<file path="src/rtl/serial_fs_controller.sv">
// serial_fs_controller: bit-serial a - b - bin_init through a 1-bit full-subtractor cell, LSB first
//   clk, rst         : clock, synchronous active-high reset
//   start, a, b,
//   bin_init         : operation request and operands, sampled only in IDLE
//   busy, done       : busy in RUN/DONE, done pulses for the single cycle after completion
//   diff, borrow_out : registered result, updated only on the completion edge
module serial_fs_controller #(
  parameter int WIDTH = 8
) (
  input  logic             clk,
  input  logic             rst,
  input  logic             start,
  input  logic [WIDTH-1:0] a,
  input  logic [WIDTH-1:0] b,
  input  logic             bin_init,
  output logic             busy,
  output logic             done,
  output logic [WIDTH-1:0] diff,
  output logic             borrow_out
);
  localparam int CW = $clog2(WIDTH);
  typedef enum logic [1:0] {IDLE, RUN, DONE} state_t;
  state_t           state_q, state_d;
  logic [WIDTH-1:0] sa_q, sa_d, sb_q, sb_d, diff_q, diff_d;
  logic [WIDTH-2:0] sd_q, sd_d;
  logic [CW-1:0]    cnt_q, cnt_d;
  logic             brw_q, brw_d, bo_q, bo_d;
  logic             d, nb;
  logic [WIDTH-1:0] acc;
  always_ff @(posedge clk) begin
    if (rst) begin
      state_q <= IDLE;
      sa_q    <= '0;
      sb_q    <= '0;
      sd_q    <= '0;
      cnt_q   <= '0;
      brw_q   <= 1'b0;
      diff_q  <= '0;
      bo_q    <= 1'b0;
    end else begin
      state_q <= state_d;
      sa_q    <= sa_d;
      sb_q    <= sb_d;
      sd_q    <= sd_d;
      cnt_q   <= cnt_d;
      brw_q   <= brw_d;
      diff_q  <= diff_d;
      bo_q    <= bo_d;
    end
  end
  // sd_q keeps only the upper WIDTH-1 partial bits; the bit that would fall off the bottom is never used
  always_comb begin
    d       = sa_q[0] ^ sb_q[0] ^ brw_q;
    nb      = (~sa_q[0] & sb_q[0]) | (~sa_q[0] & brw_q) | (sb_q[0] & brw_q);
    acc     = {d, sd_q};
    state_d = state_q;
    sa_d    = sa_q;
    sb_d    = sb_q;
    sd_d    = sd_q;
    cnt_d   = cnt_q;
    brw_d   = brw_q;
    diff_d  = diff_q;
    bo_d    = bo_q;
    case (state_q)
      IDLE: if (start) begin
        state_d = RUN;
        sa_d    = a;
        sb_d    = b;
        brw_d   = bin_init;
        cnt_d   = '0;
      end
      RUN: begin
        brw_d = nb;
        sd_d  = acc[WIDTH-1:1];
        sa_d  = {1'b0, sa_q[WIDTH-1:1]};
        sb_d  = {1'b0, sb_q[WIDTH-1:1]};
        cnt_d = cnt_q + CW'(1);
        if (cnt_q == CW'(WIDTH - 1)) begin
          state_d = DONE;
          diff_d  = acc;
          bo_d    = nb;
        end
      end
      default: state_d = IDLE;
    endcase
  end
  assign busy       = state_q != IDLE;
  assign done       = state_q == DONE;
  assign diff       = diff_q;
  assign borrow_out = bo_q;
endmodule

</file>
<file path="config.mk">
export PLATFORM = ihp-sg13g2
export DESIGN_NAME = serial_fs_controller
export DESIGN_NICKNAME = d
export VERILOG_FILES = /design/src/rtl/serial_fs_controller.sv
export SDC_FILE = /design/constraint.sdc
export NUM_CORES = 1
export LEC_CHECK = 0
export BUFFER_PORTS_ARGS = -buffer_cell sg13g2_buf_2
export CAP_MARGIN = 20
export CORE_MARGIN = 18
export CORE_UTILIZATION = 30
export CTS_BUF_LIST = sg13g2_buf_2 sg13g2_buf_4 sg13g2_buf_8
export DETAILED_ROUTE_END_ITERATION = 10
export PLACE_DENSITY = 0.6
export SYNTH_ARGS = -nofsm -noshare
export SYNTH_HDL_FRONTEND = slang
export SYNTH_SLANG_ARGS = --single-unit
</file>
<file path="constraint.sdc">
create_clock -name clk -period 0.81 [get_ports clk]
set_input_delay 0.1215 -clock clk [delete_from_list [all_inputs] [get_ports clk]]
set_output_delay 0.1215 -clock clk [all_outputs]
set_load 0.01 [all_outputs]
</file>
After elaboration in Yosys (flattened, before gate mapping)
Cells that the tools add are included.
Word-level totals
  bits in registers: 38
  input bits: 20
  output and inout bits: 11
Cells by class
  add/sub/neg operators: 1
  equal/unequal tests: 5
  mux-type cells: 11
  bitwise logic cells: 8
  reductions and logical operators: 6
Operators with widths (number)
  $pmux W8 S2: 2
  $mux W8: 2
  $pmux W3 S2: 1
  $reduce_and A2 Y1: 3
  $mux W2: 2
  $ne A2 B2 Y1 const B: 2
  $pmux W2 S2: 1
  $reduce_bool A2 Y1: 2
  $add A3 B1 Y3 const B: 1
  $and A1 B1 Y1: 3
  $eq A3 B3 Y1 const B: 1
  $mux W3: 1
  $eq A2 B1 Y1 const B: 1
  $eq A2 B2 Y1 const B: 1
  $logic_not A2 Y1: 1
  $or A1 B1 Y1: 2
  $pmux W1 S2: 1
  $xor A1 B1 Y1: 2
  $mux W1: 1
  $not A1 Y1: 1

Logic depth before layout (Yosys ltp)
Gate-level depths: netlist of the first run.
  depth in word-level cells: 5
  depth in mapped cells: 5

Worst setup path after synthesis of the first run
OpenSTA, ideal clock, no wires.
  path type: register to register
  from: register state_q[1]
  to: register sa_q[3]
  library setup time: 126 ps
  data arrival time: 731 ps
  data required time: 684 ps
  path slack: -47 ps
  cell stages (with the launch flop): 6
  path buffers: 1
  period minus slack after synthesis: 857 ps
  cells stage by stage: dfrbpq_1 > nand2b_2 > buf_4 > mux2_1 > nor2_1 > nor3_1
Between the ends
  cells in the longest elaborated chain, start to end: 3
  elaborated cells on any way between the ends: 6
  those cells by class: eq/ne: 2; mux: 1; reduce/logical: 3
Ends and longest elaborated chain
  start: declaration: line 23  | state_t state_q, state_d;
  start signal: assignment: line 41  | state_q <= state_d;
  $eq A2 B1 Y1 / $logic_not A2 Y1 (equally long branches): line 64  | case (state_q)
  $reduce_bool A2 Y1 (no line) / $ne A2 B2 Y1 (equally long branches)
  $reduce_and A2 Y1 (no line)
  end signal: assignment: line 33  | sa_q <= '0;
  end signal: assignment: line 42  | sa_q <= sa_d;
  end: declaration: line 24  | logic [WIDTH-1:0] sa_q, sa_d, sb_q, sb_d, diff_q, diff_d;
Several ways; a longest one is shown, not always the timed one.
A chain may end at the register's enable or synchronous reset.

Worst setup path in the final report of the first run
  from: register cnt_q[1]
  to: register diff_q[2], in the netlist diff[2]
Between the ends
  cells in the longest elaborated chain, start to end: 2
Ends and longest elaborated chain
  start: declaration: line 26  | logic [CW-1:0] cnt_q, cnt_d;
  start signal: assignment: line 45  | cnt_q <= cnt_d;
  $eq A3 B3 Y1: line 78  | if (cnt_q == CW'(WIDTH - 1)) begin
  $reduce_and A2 Y1 (no line)
  end signal: assignment: line 47  | diff_q <= diff_d;
  end: declaration: line 24
Every way passes these cells.

==> impl_metrics.env, run 1 <==
export IMPL_run_status="finished, violations left"
export IMPL_violations="setup timing"
export IMPL_antenna_found_initial=0
export IMPL_synth_yosys_seq_area_share_pct=55.31
export IMPL_grt_overflow=0
export IMPL_antennaDiodeCount=0
export IMPL_yosys_warnings=1
export IMPL_cp_arrival_ps=1020
export IMPL_sw_frac_of_total_pct=16.96
export IMPL_rr_worst_depth=6
export IMPL_synth_top_cell_area_share_pct=55.31
export IMPL_dieArea_mm2=0.02014
export IMPL_ant_nets=0
export IMPL_crit_path_start_kind="flip-flop"
export IMPL_clkLatencyLatePin_ps=230
export IMPL_pwr_share_seq_pct=65.7
export IMPL_combPwrFrac_pct=9.9
export IMPL_numPortBuffers=30
export IMPL_start_util_pct=31.23
export IMPL_gp_congestion=0.4644
export IMPL_drive_above_1_share_pct=42.26
export IMPL_placed_area_mm2=0.004142
export IMPL_drt_iter0_drc=55
export IMPL_crit_end="diff[2]"
export IMPL_place_ws_ps=-91.84
export IMPL_fin_worst_skew_ps=3.951
export IMPL_grt_pass1_wl_um=9626
export IMPL_final_max_slew_violation_count=0
export IMPL_cts_tree="built"
export IMPL_core_mm2=0.01078
export IMPL_hold_violations=0
export IMPL_fmax_mhz=1091
export IMPL_clockPowerShare_pct=24.4
export IMPL_min_period_ps=916.4
export IMPL_h_tree_depth=3
export IMPL_wl_metal3_um=2559
export IMPL_grt_max_degree=9
export IMPL_synth_seq_cells=38
export IMPL_final_area_mm2=0.004732
export IMPL_placementRows=27
export IMPL_fin_ws_ps=-106.4
export IMPL_setup_tns_ps=-2688
export IMPL_routedWlPerCell_um=19.90
export IMPL_r2r_slack_ps=-110
export IMPL_grt_pass1_vias=1630
export IMPL_cp_startpoint="cnt_q[1]"
export IMPL_drv_fanout=0
export IMPL_final_common_cell="buf_2"
export IMPL_wirelength_um=6170
export IMPL_dr_pass1_iters=4
export IMPL_netSwitchingPower_mw=0.6877
export IMPL_path_class="flip-flop to flip-flop"
export IMPL_finalCritPeriodShare_pct=113.1
export IMPL_io_pins=31
export IMPL_wl_metal4_um=19
export IMPL_p_leak_nw=398.7
export IMPL_cts_sinks=38
export IMPL_die_w_um=141.9
export IMPL_grt_usage_pct=4.391
export IMPL_vias=1524
export IMPL_drv_cap=0
export IMPL_tightest_slew_ps=233.7
export IMPL_cts_root_buf="buf_4"
export IMPL_clock_path_buffers=2
export IMPL_area_growth_pct=40.59
export IMPL_vias_per_cell=4.916
export IMPL_rsz0062_at_grt="yes"
export IMPL_wl_metal2_um=3592
export IMPL_relSlewSlack_pct=90.68
export IMPL_well_tap_count=0
export IMPL_ir_drop_v=0.008012
export IMPL_synth_area_mm2=0.003366
export IMPL_whs_ps=75.72
export IMPL_synthTopCellsByArea="dfrbpq_1, nor2_1, mux2_1"
export IMPL_p_int_mw=3.366
export IMPL_avgSynthCellArea_um2=17.44
export IMPL_dp_cells=281
export IMPL_crit_path_max_fanout=6
export IMPL_synthCells=193
export IMPL_crit_required_ps=910
export IMPL_die_y_um=141.9
export IMPL_mostFrequentLayoutCells="buf_2, tiehi, dfrbpq_1"
export IMPL_nNetsFinal=325
export IMPL_r2r_end="diff[2]"
export IMPL_rr_startpoint="cnt_q[1]"
export IMPL_dp_hpwl_um=4544
export IMPL_final_instance_count_excl_fill=310
export IMPL_critPathCaptureType="flip-flop"
export IMPL_drcViolationCount=0
export IMPL_cts_buffers=9
export IMPL_path_clk_slew_ps=40
export IMPL_synth_cell_types=24
export IMPL_hp_class="primary input to flip-flop"
export IMPL_yosysTopAreaCell="dfrbpq_1"
export IMPL_power_density_mw_per_mm2=856.8
export IMPL_finalSetupViolCount=38
## cells by family after synthesis
group,count (synthesis),share of synthesized area (%)
buffers and inverters,15,4.421
other,1,0.2156
XOR/XNOR,2,0.8626
multiplexers,15,8.087
AO/OA/AOI/OAI,26,8.352
flip-flops,38,55.31
AND/OR/NAND/NOR,96,22.75
## area by class of cell
| type | instances | area (um2) |
|---|---|---|
| fillers | 682 | 6046 |
| flip-flops and latches | 38 | 1869 |
| multi-input cells | 139 | 1569 |
| repair buffers | 74 | 798.3 |
| tie cells | 38 | 275.8 |
| clock buffers | 14 | 176.0 |
| inverters | 5 | 32.66 |
| clock inverters | 2 | 10.89 |
## critical path, stage by stage, from the launching register on
cell and delay [ps]:
dfrbpq_2 200, nand4_1 120, buf_2 120, nor2_2 110, buf_8 120, nand2_2 50
a21oi_2 60
## stage by stage
stage | power, mW | utilization (%)
final | 4.055 | 43.91
after global routing | 4.208 | 43.91
after floorplan | 2.901 | -
after CTS | 4.070 | 42.85
after detailed placement | 3.020 | 38.43
after global placement | 3.014 | 38.43
## how the worst min path moves through the flow
stage | start | slack, ps | to | depth (start not counted)
2_1_floorplan | a[7] | 240 | sa_q[7] | 2
3_3_place_gp | sd_q[0] | 290 | diff[0] | 2
3_5_place_dp | diff[7] | 290 | diff[7] | 2
4_1_cts | a[7] | 60 | sa_q[7] | 3
5_1_grt | rst | 60 | state_q[1] | 2
6_report | a[7] | 80 | sa_q[7] | 3
## power groups by stage
| stage | logic (mW) | registers (mW) | clock network [mW] |
|---|---|---|---|
| 4_1_cts | 0.385 | 2.66 | 1.02 |
| 3_3_place_gp | 0.324 | 2.69 | 0 |
| 6_report | 0.401 | 2.66 | 0.991 |
| 5_1_grt | 0.440 | 2.67 | 1.10 |
| 3_5_place_dp | 0.327 | 2.69 | 0 |
| 2_1_floorplan | 0.216 | 2.69 | 0 |
## cell usage after synthesis, drive strengths merged
cell	n
buf	10
xnor2	2
nand2b	3
inv	5
a21oi	20
or2	1
a22oi	4
nor2b	1
tiehi	1
mux2	15
nand3b	1
nand2	32
nor2	41
nand4	1
dfrbpq	38
o21ai	2
nor3	16
## per-layer routing
metal	up-vias	track usage, %	share of wire, %
Metal4	0	0	0.31
Metal2	654	11.22	58
Metal1	864	-	-
Metal3	6	6.848	41
Metal5	-	0	0
## state kept, by name (all words and copies together) (netlist names)
register / cells
cnt_q: 3
diff: 8
brw_q: 1
sa_q: 8
state_q: 2
borrow_out: 1
sd_q: 7
sb_q: 8
## repair_timing
| item | 4_1_cts | 5_1_grt |
|---|---|---|
| setup endpoints to repair | 38 | 40 |
| setup buffers | 6 | 11 |
| pin swaps | 18 | 10 |
| gates resized for setup | 48 | 13 |
| hold buffers | 0 | 0 |
Power figures use the tool's default switching activity.
==> run 2, diff against run 1 <==
Settings changed: CORE_ASPECT_RATIO set to 2.
==> impl_metrics.env, run 2 (synthesis results as in run 1) <==
export IMPL_run_status="finished, violations left"
export IMPL_violations="setup timing"
export IMPL_n_fill_cell=694
export IMPL_multi_input_area_mm2=0.001513
export IMPL_h_tree_depth=3
export IMPL_final_area_mm2=0.004826
export IMPL_well_tap_count=0
export IMPL_drcViolationCount=0
export IMPL_fmax_mhz=1102
export IMPL_finalCritPeriodShare_pct=112.0
export IMPL_placementRows=39
export IMPL_p_int_mw=3.805
export IMPL_combPwrFrac_pct=9.2
export IMPL_fin_worst_skew_ps=2.784
export IMPL_io_pins=31
export IMPL_drv_cap=0
export IMPL_die_w_um=110.9
export IMPL_setup_tns_ps=-1647
export IMPL_sw_frac_of_total_pct=16.79
export IMPL_grt_max_degree=9
export IMPL_r2r_slack_ps=-100
export IMPL_netSwitchingPower_mw=0.7677
export IMPL_whs_ps=142.1
export IMPL_cp_startpoint="state_q[0]"
export IMPL_pwr_share_seq_pct=58.5
export IMPL_clkLatencyLatePin_ps=170
export IMPL_final_core_util_pct=44.00
export IMPL_core_mm2=0.01097
export IMPL_cp_top_family="simple AND/OR/NAND/NOR gates"
export IMPL_cts_sinks=38
export IMPL_rsz0062_at_grt="yes"
export IMPL_power_density_mw_per_mm2=947.5
export IMPL_final_common_cell="buf_2"
export IMPL_routedWlPerCell_um=20.93
export IMPL_path_depth=6
export IMPL_crit_end="diff[2]"
export IMPL_clockPowerShare_pct=32.3
export IMPL_finalSetupViolCount=28
export IMPL_relSlewSlack_pct=93.63
export IMPL_drive_above_1_share_pct=40.20
export IMPL_regArea_mm2=0.001871
export IMPL_slowest_delay_ps=200
export IMPL_worstPathCellList="nand4_1, buf_2, nor2_2, buf_8, nand2_1, a21oi_2"
export IMPL_r2r_end="diff[2]"
export IMPL_antenna_found_initial=0
export IMPL_numPortBuffers=30
export IMPL_path_class="flip-flop to flip-flop"
export IMPL_vias=1499
export IMPL_crit_required_ps=860
export IMPL_final_max_slew_violation_count=0
export IMPL_rr_startpoint="state_q[0]"
export IMPL_ir_drop_v=0.01064
export IMPL_min_period_ps=907.5
export IMPL_power_mw=4.573
export IMPL_hold_violations=0
export IMPL_critPathCaptureType="flip-flop"
export IMPL_nNetsFinal=321
export IMPL_worst_path_buf_inv=2
export IMPL_grt_pass1_wl_um=10130
export IMPL_cts_tree="built"
export IMPL_vias_per_cell=4.899
export IMPL_gp_congestion=0.4792
export IMPL_area_growth_pct=43.40
export IMPL_crit_path_max_fanout=5
export IMPL_start_util_pct=30.69
export IMPL_crit_path_start_kind="flip-flop"
export IMPL_dr_pass1_iters=4
export IMPL_die_y_um=185.8
export IMPL_grt_overflow=0
export IMPL_drt_iter0_drc=63
export IMPL_placed_area_mm2=0.004199
export IMPL_p_leak_nw=409.6
export IMPL_dieArea_mm2=0.02060
export IMPL_final_instance_count_excl_fill=306
export IMPL_wirelength_um=6405
export IMPL_path_clk_slew_ps=30
export IMPL_cts_buffers=9
export IMPL_ant_nets=0
export IMPL_hp_class="primary input to flip-flop"
export IMPL_fin_ws_ps=-97.54
export IMPL_antennaDiodeCount=0
export IMPL_rr_worst_depth=6
export IMPL_drv_fanout=0
export IMPL_cts_root_buf="buf_8"
export IMPL_place_ws_ps=-66.15
export IMPL_dp_hpwl_um=4869
export IMPL_grt_usage_pct=4.616
export IMPL_cp_arrival_ps=960
export IMPL_mostFrequentLayoutCells="buf_2, tiehi, dfrbpq_1"
export IMPL_cp_slowest_cell="dfrbpq_2"
export IMPL_grt_pass1_vias=1615
export IMPL_dp_cells=283
export IMPL_clock_path_buffers=2
export IMPL_hold_buffers=0
export IMPL_tightest_slew_ps=159.6
-- run 2: changes by cell type in the layout (fill, tap and decap cells not counted), sizes merged --
cell	change
buf	-4
-- run 2: worst min-delay path by stage --
stage / start / to / cells past startpoint
after floorplan: a[7] / sa_q[7] / 2
after global placement: sd_q[0] / diff[0] / 2
after detailed placement: sd_q[0] / diff[0] / 2
after CTS: a[7] / sa_q[7] / 3
after global routing: a[7] / sa_q[7] / 3
final: b[7] / sb_q[7] / 3
-- run 2: timing repair --
| item | in CTS | in global routing |
|---|---|---|
| setup buffers | 4 | 5 |
| pin swaps | 2 | 20 |
| setup endpoints to repair | 33 | 39 |
| resized for setup | 13 | 44 |
-- run 2: worst register-to-register path: cells and delay by family (launching register included) --
family	cells	stage delay [ps]
DFF	1	200
buffers and inverters	2	220
and+or+nand+nor	3	290
AOI/OAI and AO/OA	1	60
-- run 2: power groups by stage --
stage / Combinational, mW / Sequential, mW / Clock, mW
after floorplan: 0.216 / 2.69 / 0
final: 0.422 / 2.67 / 1.48
after CTS: 0.373 / 2.67 / 1.51
after global routing: 0.464 / 2.68 / 1.59
after detailed placement: 0.345 / 2.69 / 0
after global placement: 0.344 / 2.69 / 0
-- run 2: layout make-up --
type                       instances  area share (%)
sequential                        38           38.76
multi-input combinational        139           31.35
timing repair buffer              70           18.01
tie                               38           5.714
clock buffer                      14           5.338
inverter                           5          0.6015
clock inverter                     2          0.2256
-- run 2: routing by layer --
| layer | global-route usage, % | up-vias | wire length (um) |
|---|---|---|---|
| Metal5 | 0 | - | 0 |
| Metal3 | 6.012 | 22 | 2381 |
| Metal4 | 0 | 0 | 153 |
| Metal1 | - | 859 | - |
| Metal2 | 13.49 | 618 | 3871 |
==> run 3, diff against run 2 <==
--- a/config.mk
+++ b/config.mk
@@ -13,4 +13,5 @@
 export CTS_BUF_LIST = sg13g2_buf_2 sg13g2_buf_4 sg13g2_buf_8
+export CTS_CLUSTER_DIAMETER = 80
 export DETAILED_ROUTE_END_ITERATION = 10
-export PLACE_DENSITY = 0.6
+export PLACE_DENSITY = 0.51
 export SYNTH_ARGS = -nofsm -noshare
==> constraint.sdc (replaced) <==
create_clock -name clk -period 0.81 [get_ports clk]
set_input_delay 0.2025 -clock clk [delete_from_list [all_inputs] [get_ports clk]]
set_output_delay 0.2025 -clock clk [all_outputs]
set_load 0.01 [all_outputs]
==> impl_metrics.env, run 3 (synthesis results as in run 1) <==
export IMPL_start_util_pct=30.69
export IMPL_vias=1473
export IMPL_final_common_cell="buf_2"
export IMPL_cts_root_buf="buf_8"
export IMPL_vias_per_cell=4.861
export IMPL_rr_startpoint="state_q[0]"
export IMPL_finalCritPeriodShare_pct=112.9
export IMPL_path_clk_slew_ps=30
export IMPL_crit_path_start_kind="flip-flop"
export IMPL_hold_buffers=0
export IMPL_dr_pass1_iters=4
export IMPL_final_instance_count_excl_fill=303
export IMPL_power_density_mw_per_mm2=965.4
export IMPL_dp_cells=282
export IMPL_placementRows=39
export IMPL_fin_ws_ps=-104.2
export IMPL_routedWlPerCell_um=21.12
export IMPL_cts_sinks=38
export IMPL_area_growth_pct=38.87
export IMPL_grt_pass1_wl_um=10170
export IMPL_drt_iter0_drc=62
export IMPL_critPathCaptureType="output port"
export IMPL_cp_startpoint="state_q[0]"
export IMPL_mostFrequentLayoutCells="buf_2, tiehi, dfrbpq_1"
export IMPL_setup_tns_ps=-1653
export IMPL_hp_class="primary input to flip-flop"
export IMPL_cts_tree="built"
export IMPL_clkLatencyLatePin_ps=170
export IMPL_antennaDiodeCount=0
export IMPL_gp_congestion=0.4634
export IMPL_wirelength_um=6398
export IMPL_dp_hpwl_um=4974
export IMPL_crit_required_ps=610
export IMPL_clock_path_buffers=2
export IMPL_relSlewSlack_pct=93.04
export IMPL_io_pins=31
export IMPL_grt_pass1_vias=1595
export IMPL_drcViolationCount=0
export IMPL_ir_drop_v=0.01064
export IMPL_h_tree_depth=3
export IMPL_placed_area_mm2=0.004173
export IMPL_cpMostUsedCell="buf_1"
export IMPL_cp_arrival_ps=710
export IMPL_hold_violations=0
export IMPL_slowest_delay_ps=190
export IMPL_well_tap_count=0
export IMPL_drive_above_1_share_pct=35.97
export IMPL_violations="setup timing"
export IMPL_cts_buffers=9
export IMPL_grt_overflow=0
export IMPL_r2r_slack_ps=-80
export IMPL_ant_nets=0
export IMPL_fin_worst_skew_ps=1.360
export IMPL_drv_cap=0
export IMPL_cp_slowest_cell="dfrbpq_2"
export IMPL_rsz0062_at_grt="yes"
export IMPL_rr_worst_depth=6
export IMPL_final_max_slew_violation_count=0
export IMPL_final_area_mm2=0.004674
export IMPL_run_status="finished, violations left"
export IMPL_dieArea_mm2=0.02060
export IMPL_grt_usage_pct=4.737
export IMPL_min_period_ps=914.2
export IMPL_worstPathCellList="buf_1, or2_2, buf_1, buf_2"
export IMPL_die_y_um=185.8
export IMPL_r2r_end="sb_q[1]"
export IMPL_p_leak_nw=415.2
export IMPL_antenna_found_initial=0
export IMPL_fmax_mhz=1094
export IMPL_crit_path_max_fanout=4
export IMPL_final_core_util_pct=42.61
export IMPL_numPortBuffers=30
export IMPL_crit_end="busy"
export IMPL_die_w_um=110.9
export IMPL_grt_max_degree=9
export IMPL_core_mm2=0.01097
export IMPL_nNetsFinal=319
export IMPL_path_class="flip-flop to output port"
export IMPL_tightest_slew_ps=174.5
export IMPL_place_ws_ps=-106.7
export IMPL_finalSetupViolCount=37
export IMPL_drv_fanout=0
==> run 3: cell types whose count changed in the layout (fill, tap and decap cells not counted), sizes merged <==
cell | before | now
buf | 84 | 81
==> run 3: repair_timing <==
| action | CTS | global route |
|---|---|---|
| endpoints found under the setup margin | 39 | 40 |
| setup buffers | 5 | 2 |
| pin swaps | 12 | 6 |
| resized for setup | 26 | 13 |
==> run 3: how the worst min path moves through the flow <==
stage | depth (start not counted) | from | slack (ps) | to
floorplan | 2 | sd_q[0] | 280 | diff[0]
global placement | 2 | sd_q[2] | 290 | sd_q[1]
detailed placement | 2 | sd_q[2] | 290 | sd_q[1]
CTS | 3 | a[7] | 210 | sa_q[7]
global route | 3 | b[7] | 230 | sb_q[7]
finish | 3 | a[7] | 220 | sa_q[7]
==> run 3: routing by layer <==
metal   share of wire, %  GRT usage [%]  wire length [um]
Metal2                61          13.82              3916
Metal5                 0              0                 0
Metal4               2.5         0.3082               159
Metal3                36          5.959              2321
==> run 3: layout make-up <==
type | instances | area (um2)
Fill cell | 696 | 6294
Timing Repair Buffer | 68 | 751.2
Multi-Input combinational cell | 139 | 1493
Sequential cell | 38 | 1867
Clock buffer | 13 | 248.6
Clock inverter | 2 | 10.89
Tie cell | 38 | 275.8
Inverter | 5 | 27.22
==> run 3: critical path: cells and delay by family (launching register included) <==
kind          cells  cell delay, ps
buf+inv           3             220
flops             1             190
simple gates      1             130
==> run 3: per-stage QoR <==
stage	power, mW	hold slack, ps
after floorplan	2.901	275.0
after global placement	3.030	289.1
after detailed placement	3.031	294.1
after CTS	4.534	213.1
after global routing	4.700	234.0
final	4.512	217.8
==> run 3: power breakdown <==
group / switching (mW) / internal [mW]
registers: 0.0330 / 2.64
clock network: 0.542 / 0.917
logic: 0.184 / 0.197
